### src/rtl/affine_sb_mv_gen.sv
`timescale 1ns/1ps
// Affine sub-block MV generator: walks a CU's sub-blocks in raster order and emits
// rounded, clipped 1/16-pel MVs derived from 4- or 6-parameter control-point MVs.
module affine_sb_mv_gen #(
    parameter int unsigned MV_W     = 16,
    parameter int unsigned OUT_W    = 18,
    parameter int unsigned MAX_LOG2 = 7,
    parameter int unsigned SB_LOG2  = 2
) (
    input  logic                              clk,
    input  logic                              reset,
    input  logic                              start,
    input  logic                              mode_6param,
    input  logic [2:0]                        log2_w,
    input  logic [2:0]                        log2_h,
    input  logic signed [MV_W-1:0]            cpmv0_x,
    input  logic signed [MV_W-1:0]            cpmv0_y,
    input  logic signed [MV_W-1:0]            cpmv1_x,
    input  logic signed [MV_W-1:0]            cpmv1_y,
    input  logic signed [MV_W-1:0]            cpmv2_x,
    input  logic signed [MV_W-1:0]            cpmv2_y,
    input  logic                              out_ready,
    output logic                              out_valid,
    output logic signed [OUT_W-1:0]           out_mv_x,
    output logic signed [OUT_W-1:0]           out_mv_y,
    output logic signed [OUT_W-5:0]           out_mv_x_int,
    output logic signed [OUT_W-5:0]           out_mv_y_int,
    output logic [3:0]                        out_mv_x_frac,
    output logic [3:0]                        out_mv_y_frac,
    output logic [MAX_LOG2-SB_LOG2-1:0]       out_sb_x,
    output logic [MAX_LOG2-SB_LOG2-1:0]       out_sb_y,
    output logic                              out_last,
    output logic                              busy,
    output logic                              done,
    output logic                              err
);

    localparam int unsigned ACC_W = MV_W + MAX_LOG2 + 8;
    localparam int unsigned IDX_W = MAX_LOG2 - SB_LOG2;
    localparam int unsigned INT_W = OUT_W - 4;
    localparam logic [2:0]  LOG2_MIN = 3'd3;
    localparam logic [2:0]  LOG2_MAX = 3'(MAX_LOG2);
    localparam logic [2:0]  PREC     = 3'd7;
    localparam logic signed [ACC_W-1:0] OUT_MAX = ACC_W'((64'sd1 <<< (OUT_W - 1)) - 64'sd1);
    localparam logic signed [ACC_W-1:0] OUT_MIN = -OUT_MAX - ACC_W'(1);

    typedef enum logic [1:0] {
        IDLE  = 2'd0,
        SETUP = 2'd1,
        EMIT  = 2'd2,
        FIN   = 2'd3
    } state_t;

    state_t state;

    logic                    mode_q;
    logic [2:0]              lw_q;
    logic [2:0]              lh_q;
    logic signed [MV_W-1:0]  c0x_q, c0y_q, c1x_q, c1y_q, c2x_q, c2y_q;

    logic signed [ACC_W-1:0] step_h_x, step_h_y, step_v_x, step_v_y;
    logic signed [ACC_W-1:0] row_x, row_y, col_x, col_y;

    logic signed [ACC_W-1:0] c0x_e, c0y_e, c1x_e, c1y_e, c2x_e, c2y_e;
    logic signed [ACC_W-1:0] dh_x, dh_y, dv_x, dv_y;
    logic signed [ACC_W-1:0] init_x, init_y;
    logic [2:0]              sh_w, sh_h;

    logic                    size_ok;
    logic [IDX_W-1:0]        last_x, last_y;
    logic [IDX_W-1:0]        nxt_x, nxt_y;
    logic                    row_end;
    logic                    next_last;

    // Round to nearest (ties away from zero) after dropping 7 fraction bits, then saturate.
    function automatic logic signed [OUT_W-1:0] round_clip(input logic signed [ACC_W-1:0] acc);
        logic signed [ACC_W-1:0] bias;
        logic signed [ACC_W-1:0] sum;
        logic signed [ACC_W-1:0] q;
        bias = acc[ACC_W-1] ? ACC_W'(63) : ACC_W'(64);
        sum  = acc + bias;
        q    = sum >>> 7;
        if (q > OUT_MAX) begin
            return OUT_W'(OUT_MAX);
        end else if (q < OUT_MIN) begin
            return OUT_W'(OUT_MIN);
        end
        return OUT_W'(q);
    endfunction

    always_comb begin
        size_ok = (log2_w >= LOG2_MIN) && (log2_w <= LOG2_MAX) &&
                  (log2_h >= LOG2_MIN) && (log2_h <= LOG2_MAX);
    end

    // Affine deltas and the accumulator start value (centre of sub-block 0,0).
    always_comb begin
        c0x_e  = ACC_W'(c0x_q);
        c0y_e  = ACC_W'(c0y_q);
        c1x_e  = ACC_W'(c1x_q);
        c1y_e  = ACC_W'(c1y_q);
        c2x_e  = ACC_W'(c2x_q);
        c2y_e  = ACC_W'(c2y_q);
        sh_w   = PREC - lw_q;
        sh_h   = PREC - lh_q;
        dh_x   = (c1x_e - c0x_e) <<< sh_w;
        dh_y   = (c1y_e - c0y_e) <<< sh_w;
        dv_x   = -dh_y;
        dv_y   = dh_x;
        if (mode_q) begin
            dv_x = (c2x_e - c0x_e) <<< sh_h;
            dv_y = (c2y_e - c0y_e) <<< sh_h;
        end
        init_x = (c0x_e <<< 7) + (dh_x <<< 1) + (dv_x <<< 1);
        init_y = (c0y_e <<< 7) + (dh_y <<< 1) + (dv_y <<< 1);
    end

    // Raster position bookkeeping.
    always_comb begin
        last_x    = IDX_W'((32'd1 << (32'(lw_q) - SB_LOG2)) - 32'd1);
        last_y    = IDX_W'((32'd1 << (32'(lh_q) - SB_LOG2)) - 32'd1);
        row_end   = (out_sb_x == last_x);
        nxt_x     = out_sb_x + IDX_W'(1);
        nxt_y     = out_sb_y;
        if (row_end) begin
            nxt_x = '0;
            nxt_y = out_sb_y + IDX_W'(1);
        end
        next_last = (nxt_x == last_x) && (nxt_y == last_y);
    end

    always_ff @(posedge clk) begin
        if (reset) begin
            state     <= IDLE;
            out_valid <= 1'b0;
            out_last  <= 1'b0;
            busy      <= 1'b0;
            done      <= 1'b0;
            err       <= 1'b0;
            out_sb_x  <= '0;
            out_sb_y  <= '0;
            mode_q    <= 1'b0;
            lw_q      <= LOG2_MIN;
            lh_q      <= LOG2_MIN;
            c0x_q     <= '0;
            c0y_q     <= '0;
            c1x_q     <= '0;
            c1y_q     <= '0;
            c2x_q     <= '0;
            c2y_q     <= '0;
            step_h_x  <= '0;
            step_h_y  <= '0;
            step_v_x  <= '0;
            step_v_y  <= '0;
            row_x     <= '0;
            row_y     <= '0;
            col_x     <= '0;
            col_y     <= '0;
        end else begin
            err  <= 1'b0;
            done <= 1'b0;
            case (state)
                IDLE: begin
                    if (start) begin
                        if (size_ok) begin
                            mode_q <= mode_6param;
                            lw_q   <= log2_w;
                            lh_q   <= log2_h;
                            c0x_q  <= cpmv0_x;
                            c0y_q  <= cpmv0_y;
                            c1x_q  <= cpmv1_x;
                            c1y_q  <= cpmv1_y;
                            c2x_q  <= cpmv2_x;
                            c2y_q  <= cpmv2_y;
                            busy   <= 1'b1;
                            state  <= SETUP;
                        end else begin
                            err <= 1'b1;
                        end
                    end
                end
                SETUP: begin
                    step_h_x  <= dh_x <<< SB_LOG2;
                    step_h_y  <= dh_y <<< SB_LOG2;
                    step_v_x  <= dv_x <<< SB_LOG2;
                    step_v_y  <= dv_y <<< SB_LOG2;
                    row_x     <= init_x;
                    row_y     <= init_y;
                    col_x     <= init_x;
                    col_y     <= init_y;
                    out_sb_x  <= '0;
                    out_sb_y  <= '0;
                    out_last  <= 1'b0;
                    out_valid <= 1'b1;
                    state     <= EMIT;
                end
                EMIT: begin
                    if (out_ready) begin
                        if (out_last) begin
                            out_valid <= 1'b0;
                            out_last  <= 1'b0;
                            done      <= 1'b1;
                            state     <= FIN;
                        end else begin
                            if (row_end) begin
                                row_x <= row_x + step_v_x;
                                row_y <= row_y + step_v_y;
                                col_x <= row_x + step_v_x;
                                col_y <= row_y + step_v_y;
                            end else begin
                                col_x <= col_x + step_h_x;
                                col_y <= col_y + step_h_y;
                            end
                            out_sb_x <= nxt_x;
                            out_sb_y <= nxt_y;
                            out_last <= next_last;
                        end
                    end
                end
                FIN: begin
                    busy  <= 1'b0;
                    state <= IDLE;
                end
                default: begin
                    state <= IDLE;
                end
            endcase
        end
    end

    // MV outputs follow the column accumulators directly, so they hold while stalled.
    always_comb begin
        out_mv_x      = round_clip(col_x);
        out_mv_y      = round_clip(col_y);
        out_mv_x_int  = INT_W'(out_mv_x >>> 4);
        out_mv_y_int  = INT_W'(out_mv_y >>> 4);
        out_mv_x_frac = out_mv_x[3:0];
        out_mv_y_frac = out_mv_y[3:0];
    end

endmodule

### config.mk
export PLATFORM = ihp-sg13g2
export DESIGN_NAME = affine_sb_mv_gen
export DESIGN_NICKNAME = d
export VERILOG_FILES = /design/src/rtl/affine_sb_mv_gen.sv
export SDC_FILE = /design/constraint.sdc
export NUM_CORES = 2
export LEC_CHECK = 0
export ABC_CLOCK_PERIOD_IN_PS = 6150
export BUFFER_PORTS_ARGS = -buffer_cell sg13g2_buf_4
export CAP_MARGIN = 20
export CORE_AREA = 18 18 377 380
export CTS_CLUSTER_DIAMETER = 150
export CTS_CLUSTER_SIZE = 7
export DETAILED_ROUTE_END_ITERATION = 10
export DIE_AREA = 0 0 395 398
export HOLD_SLACK_MARGIN = 0.05
export PLACE_DENSITY = 0.72
export SKIP_LAST_GASP = 1
export SYNTH_ARGS = -nofsm -noshare
export SYNTH_HDL_FRONTEND = slang
export SYNTH_SLANG_ARGS = --single-unit
export TNS_END_PERCENT = 20
### constraint.sdc
create_clock -name clk -period 6.15 [get_ports clk]
set_input_delay 0.615 -clock clk [delete_from_list [all_inputs] [get_ports clk]]
set_output_delay 0.615 -clock clk [all_outputs]
set_load 0.01 [all_outputs]
## After elaboration in Yosys (flattened, before gate mapping)

Cells that the tools add are included.

- Flip-flop bits (word level): 360
- Bits of input ports: 107
- Output and inout bits: 87
- Logic and storage cells: 144

- Add/subtract/negate cells: 23
- Order comparisons: 6
- Equality and inequality tests: 12
- Shift-type cells: 6
- Muxes and demuxes: 54
- Bitwise operators: 4
- Reductions and logical operators: 14

Operators by type and width:

| kind | count |
|---|---|
| 31-bit two-way mux | 12 |
| 31-bit case mux with 2 select lines | 4 |
| 31-bit adder | 6 |
| 17-bit by 3-bit <<< shifter with 30-bit output | 4 |
| 18-bit two-way mux | 6 |
| 16-bit by 16-bit subtractor with 17-bit output | 4 |
| 1-bit by 32-bit << shifter with 5-bit output (first input constant) | 2 |
| 23-bit by 31-bit adder with 31-bit output | 2 |
| 31-bit by 8-bit adder with 31-bit output | 2 |
| 30-bit two-way mux | 2 |
| 24-bit by 18-bit > comparator with 1-bit output (second input constant) | 2 |
| 24-bit by 18-bit less-than comparator with 1-bit output (second input constant) | 2 |
| 5-bit two-way mux | 6 |
| 30-bit negation | 1 |
| 5-bit case mux with 2 select lines | 2 |
| 5-bit equality test | 3 |
| 7-bit two-way mux | 2 |
| 1-bit two-way mux | 12 |
| 2-bit inequality test (second input constant) | 6 |
| 3-bit AND reduction | 4 |
| 5-bit by 1-bit adder with 5-bit output (second input constant) | 2 |
| 5-bit by 1-bit subtractor with 5-bit output (second input constant) | 2 |
| 2-bit two-way mux | 4 |
| 2-bit case mux with 4 select lines | 1 |
| 13 further kinds | 26 |

## Longest topological paths before layout

- Depth in word-level cells: 10
- Gate-level depth with buffers: 45
- Mapped depth without buffers: 26

## Worst setup path after synthesis

No wires, ideal clock.

- Path kind: reg2reg
- From: register c0y_q[2]
- To: register col_x[25]
- Library setup time: 0.139 ns
- Arrival: 4.465 ns
- Data required time: 6.011 ns
- Path slack: 1.547 ns
- Stages on the path, launching flop included: 42
- Path buffers: 15
- Period minus slack after synthesis: 4.603 ns
- Cell sequence: dfrbpq_1 -> buf_8 -> buf_8 -> xnor2_1 -> buf_4 -> nand2_2 -> o21ai_1 -> mux2_1 -> a221oi_1 -> nand3_1 -> buf_1 -> a221oi_1 -> buf_2 -> and4_1 -> buf_8 -> nor4_2 -> buf_8 -> o21ai_1 -> [6 not listed] -> a221oi_1 -> o21ai_1 -> buf_4 -> a221oi_1 -> buf_2 -> a21o_1 -> buf_8 -> nand4_1 -> nand3_1 -> buf_8 -> o21ai_1 -> buf_4 -> o21ai_1 -> o21ai_1 -> a21o_1 -> buf_4 -> buf_16 -> a221oi_1

- Cells in the longest elaborated chain, start to end: 6

RTL lines:

| element | line | RTL |
|---|---|---|
| start, declared | 59 | `logic signed [MV_W-1:0] c0x_q, c0y_q, c1x_q, c1y_q, c2x_q, c2y_q;` |
| start signal, assigned | 170 | `c0y_q <= cpmv0_y;` |
| 16-bit by 16-bit subtractor with 17-bit output | 107 | `dh_y = (c1y_e - c0y_e) <<< sh_w;` |
| 17-bit by 3-bit <<< shifter with 30-bit output | 107 |  |
| 30-bit negation | 108 | `dv_x = -dh_y;` |
| 30-bit two-way mux | 110 | `if (mode_q) begin` |
| 31-bit adder | 114 | `init_x = (c0x_e <<< 7) + (dh_x <<< 1) + (dv_x <<< 1);` |
| 31-bit case mux with 2 select lines | 162 | `case (state)` |
| end signal, assigned | 189 | `col_x <= init_x;` |
| end signal, assigned | 208 | `col_x <= row_x + step_v_x;` |
| end signal, assigned | 211 | `col_x <= col_x + step_h_x;` |
| end, declared | 62 | `logic signed [ACC_W-1:0] row_x, row_y, col_x, col_y;` |

No other way between the ends.
A chain may end at the register's enable or synchronous reset.

## Final worst setup path

- From: register c1y_q[2]
- To: register col_x[29]

- Cells in the longest elaborated chain, start to end: 6

RTL lines:

| element | line | RTL |
|---|---|---|
| start, declared | 59 |  |
| start signal, assigned | 172 | `c1y_q <= cpmv1_y;` |
| 16-bit by 16-bit subtractor with 17-bit output | 107 |  |
| 17-bit by 3-bit <<< shifter with 30-bit output | 107 |  |
| 30-bit negation | 108 |  |
| 30-bit two-way mux | 110 |  |
| 31-bit adder | 114 |  |
| 31-bit case mux with 2 select lines | 162 |  |

No other way between the ends.

==> out/results.txt <==
The tool flagged a number of max-cap violations equal to 0. The combined buffer and inverter count along the critical path is 3. Among cell families on the critical path, the largest total delay comes from compound AO/OA/AOI/OAI gates. The critical path crosses 29 cells after its start point.

The initial antenna violation count was 0. After synthesis, the mean cell area works out to 11.8 um^2. Registers take 16500 um^2.

The synthesis-stage register bit count is 336, and the overall overflow remaining after global route is 0. The type of the most critical hold path is flop to flop. In this run the cell area of the synthesized design comes to 70400 um^2. For this design, the sink count on the clock tree is 336. The post-route fraction of the period consumed by the critical path is 0.958, and the register share of total power is 0.319.

The clock transition at the registers of the reported paths is 0.02 ns, and the reg-to-reg setup timing slack is 0.26 ns. The number of hold buffers added after CTS was 0. The multi-input combinational cells in the finished layout cover a total of 45400 um^2.

Setup repair after global routing could not meet its margin everywhere. The utilization after layout came out at 0.577. The critical path is of the flop to flop type. In this run the vertical extent of the chip is 398 um. Setup violations remaining at the end of the flow were counted as 0. The fraction of the yosys area taken by sequential cells is 0.234, and the power per unit of standard cell area is 139 nW/um^2. Type of element capturing the critical path: a flop. The achievable frequency is 170 MHz. Slowest cell on the critical path: sg13g2_a221oi_1. The tools report the endpoint of the worst setup timing path as col_x[29]. Clock insertion delay at the later pin of the skew report: 0.31 ns.

The congestion estimate from routability-driven global placement came to 0.651. The fill cell total of the finished layout is 7478, and the headroom to the max-slew limit is 0.719. The minimum clock period works out to 5.89 ns. The ratio of cells with drive above 1 in the final layout was 0.0495; the placement row count was 95. The number of global-route vias before repair is 39.1k. The region available for standard cell placement spans 129000 um^2. Input and output buffers added on the ports amount to 193.

The largest stage delay on the critical path is 0.53 ns. The launching element of the worst setup path is c1y_q[2]. The global-route usage over all layers was 0.147; the transition time at the pin with the least slew margin was 0.706 ns. For the cell-internal power, the log shows 6.49 mW. The startpoint identified for the worst register-to-register timing path is c1y_q[2]. For the largest voltage drop on the vdd net, the log shows 0.00678 V.

The count of nets left with antenna violations once routing finished came out at 0. The largest driver fanout on the critical path came out at 8. Compared with the post-synthesis result, the final layout area differs by 5.64%.

The cell count after synthesis came out at 5953. The number of ports placed on the die boundary was 194; the number of diodes was 0. The hold violation count in the final report is 0. The wire length per cell after detailed routing was 30.4 um; the number of max-fanout violations in the final report was 0. After detailed routing, the total wire length is 184 mm. The die is 395 um wide.

For this run, the post-layout net count is 6163. The area of the die was 157000 um^2; the cell count of the worst reg-to-reg path was 29. Power comes to 10.3 mW. Data on the critical path is required at its endpoint by 6.31 ns. TritonCTS built the clock tree.

Summed over all nets, the switching power comes to 3.83 mW. Data arrival time of the worst path: 6.05 ns. The number of pins with negative max-slew slack in the final report was 0; the clock network power share was 0.225. Summed over all failing endpoints, the final setup total negative slack is 0 ns.

The H-tree was split into 3 levels. The via-per-instance ratio works out to 6.78. The worst flop-to-flop path endpoint was col_x[29]. Clock tree synthesis selected as its root buffer the cell sg13g2_buf_16. The warning count from the yosys run is 1, and the count of TritonRoute iterations in the first routing pass is 5.

No sink is reached through more buffers than the 3 on the longest clock path. The proportion of total power due to net switching is 0.371. The nature of the critical path startpoint is a flop. The flow ran to the end, and the final reports show no timing, DRC or antenna violations.

The logs give 3291 for the initial detailed-routing violation count and 153 mm for the detailed placement HPWL. After detailed routing, the number of remaining DRC violations is 0. The run gives 0.456 as the relative contribution of combinational cells to total power. For the leakage power, the log shows 3710 nW.

The routed via count is 41.1k. On the final layout, the worst clock skew is 0.0164 ns. Clock tree synthesis inserted a total of 58 buffers.

The logs give 0.547 for the initial core utilization and 0 for the number of well taps. The pin count of the biggest net entering global routing is 9. The library cell appearing most often on the critical path is sg13g2_a221oi_1.

Counting distinct cell types in the post-synthesis netlist gives 38. The wire length of the first global-routing pass was 274 mm.
synth_stat cells:
| cell | instances | area, um^2 |
|---|---|---|
| sg13g2_buf_16 | 2 | 90.7 |
| sg13g2_nor2b_2 | 2 | 25.4 |
| sg13g2_nand3b_1 | 39 | 495 |
| sg13g2_nand2b_1 | 137 | 1240 |
| sg13g2_nand2_2 | 1 | 10.9 |
| sg13g2_nor4_2 | 10 | 218 |
| sg13g2_nand3_1 | 180 | 1630 |
| sg13g2_nor2b_1 | 121 | 1100 |
| sg13g2_nor3_2 | 7 | 114 |
| sg13g2_xnor2_1 | 366 | 5310 |
| sg13g2_nor4_1 | 81 | 882 |
| sg13g2_mux4_1 | 18 | 686 |
| sg13g2_a21oi_2 | 2 | 29.0 |
| sg13g2_nand4_1 | 89 | 969 |
| sg13g2_and4_1 | 28 | 406 |
| sg13g2_nor3_1 | 191 | 1730 |
| sg13g2_a22oi_1 | 93 | 1010 |
| sg13g2_a221oi_1 | 165 | 2400 |
| sg13g2_tiehi | 1 | 7.26 |
| sg13g2_buf_4 | 35 | 508 |
| sg13g2_a21o_1 | 141 | 1790 |
| sg13g2_o21ai_1 | 481 | 4360 |
| sg13g2_and2_1 | 116 | 1050 |
| sg13g2_or4_1 | 27 | 392 |
| sg13g2_nor2_1 | 617 | 4480 |
| sg13g2_or3_1 | 58 | 737 |
| sg13g2_nor2_2 | 3 | 32.7 |
| sg13g2_and3_1 | 46 | 584 |
| sg13g2_a21oi_1 | 583 | 5290 |
| sg13g2_nand2_1 | 629 | 4570 |
| sg13g2_buf_2 | 144 | 1310 |
| sg13g2_mux2_1 | 68 | 1230 |
| sg13g2_dfrbpq_1 | 336 | 16500 |
| sg13g2_xor2_1 | 125 | 1810 |
| sg13g2_inv_1 | 165 | 898 |
| sg13g2_or2_1 | 86 | 780 |
| sg13g2_buf_1 | 747 | 5420 |
| sg13g2_buf_8 | 13 | 307 |
cell type report:
cell class,count,share of cell area
Clock inverter,1,0.000146
Inverter,165,0.0121
Tie cell,336,0.0328
Multi-Input combinational cell,4510,0.611
Clock buffer,66,0.0400
Sequential cell,336,0.221
Timing Repair Buffer,649,0.0829
power groups by stage:
stage,Combinational (mW),Sequential [mW],Clock (mW)
after floorplan,3.56,3.20,0
after global placement,4.48,3.31,0
after detailed placement,4.55,3.31,0
after CTS,4.57,3.29,2.32
after global routing,5.10,3.31,2.42
final,4.70,3.29,2.32
per-layer routing:
metal   part of all wire  track usage  routed length, um  vias up
Metal4             0.094       0.0192              17300      156
Metal3              0.48        0.260              88400     2066
Metal5            0.0087      0.00261               1600        -
Metal2              0.42        0.313              77200    18800
Metal1                 -            -                  -    20100
worst min path at each step:
stage,startpoint,to,slack (ns),depth (start not counted)
2_1_floorplan,c1y_q[15],c1y_q[15],0.28,2
3_3_place_gp,c2x_q[15],c2x_q[15],0.29,2
3_5_place_dp,c2x_q[15],c2x_q[15],0.29,2
4_1_cts,c2x_q[15],c2x_q[15],0.30,2
5_1_grt,c2x_q[15],c2x_q[15],0.31,2
6_report,c2x_q[15],c2x_q[15],0.30,2
worst min-delay path: stages, from the launching register on:
cell             delay (ns)
sg13g2_dfrbpq_1        0.17
sg13g2_nand2_1         0.04
sg13g2_a21oi_1         0.05
layout by cell type (no fill, tap or decap), types with 58 or more instances in the layout:
cell,count
sg13g2_mux2_1,68
sg13g2_o21ai_1,481
sg13g2_nor2b_1,121
sg13g2_buf_16,65
sg13g2_a22oi_1,93
sg13g2_buf_4,193
sg13g2_a221oi_1,165
sg13g2_nand2_1,629
sg13g2_tiehi,336
sg13g2_nand4_1,89
sg13g2_or2_1,86
sg13g2_inv_1,165
sg13g2_nor2_1,617
sg13g2_nor3_1,190
sg13g2_a21oi_1,582
sg13g2_xnor2_1,366
sg13g2_xor2_1,125
sg13g2_a21o_1,141
sg13g2_nor4_1,80
sg13g2_or3_1,58
sg13g2_dfrbpq_1,336
sg13g2_buf_1,444
sg13g2_and2_1,116
sg13g2_nand3_1,180
sg13g2_nand2b_1,137
sequential cells by signal (all words and copies together) (netlist names), 24 cells and up:
signal	cells
col_x	30
row_y	30
col_y	30
step_v_y	24
row_x	30
step_h_y	24
step_v_x	24
step_h_x	24
logic make-up (layout without fill, tap and decap cells):
logic type / count (synthesis) / in the layout / synth area share
xor gates and xnor gates: 491 / 491 / 0.101
AOI/OAI and AO/OA: 1465 / 1465 / 0.211
other: 1 / 336 / 0.000103
and+or+nand+nor: 2468 / 2468 / 0.305
buffers and inverters: 1106 / 881 / 0.121
DFF: 336 / 336 / 0.234
muxes: 86 / 86 / 0.0273
timing repair:
action                                  in CTS  in global routing
setup buffers                                0                 24
gates resized for setup                      0                  3
endpoints found under the setup margin       0                 30
hold endpoints to repair                     0                  0
through the flow:
stage / cells / setup WS, ns / area [um^2] / hold WS [ns]
after floorplan: 6288 / 1.55 / 72800 / 0.283
final: 6063 / 0.256 / 74300 / 0.297
after global placement: 5972 / 0.372 / 71100 / 0.289
after global routing: 6063 / -0.0197 / 74300 / 0.313
after detailed placement: 5972 / 0.144 / 71100 / 0.292
after CTS: 6039 / 0.145 / 74100 / 0.299
No activity file was read; power rests on OpenSTA's default activity.
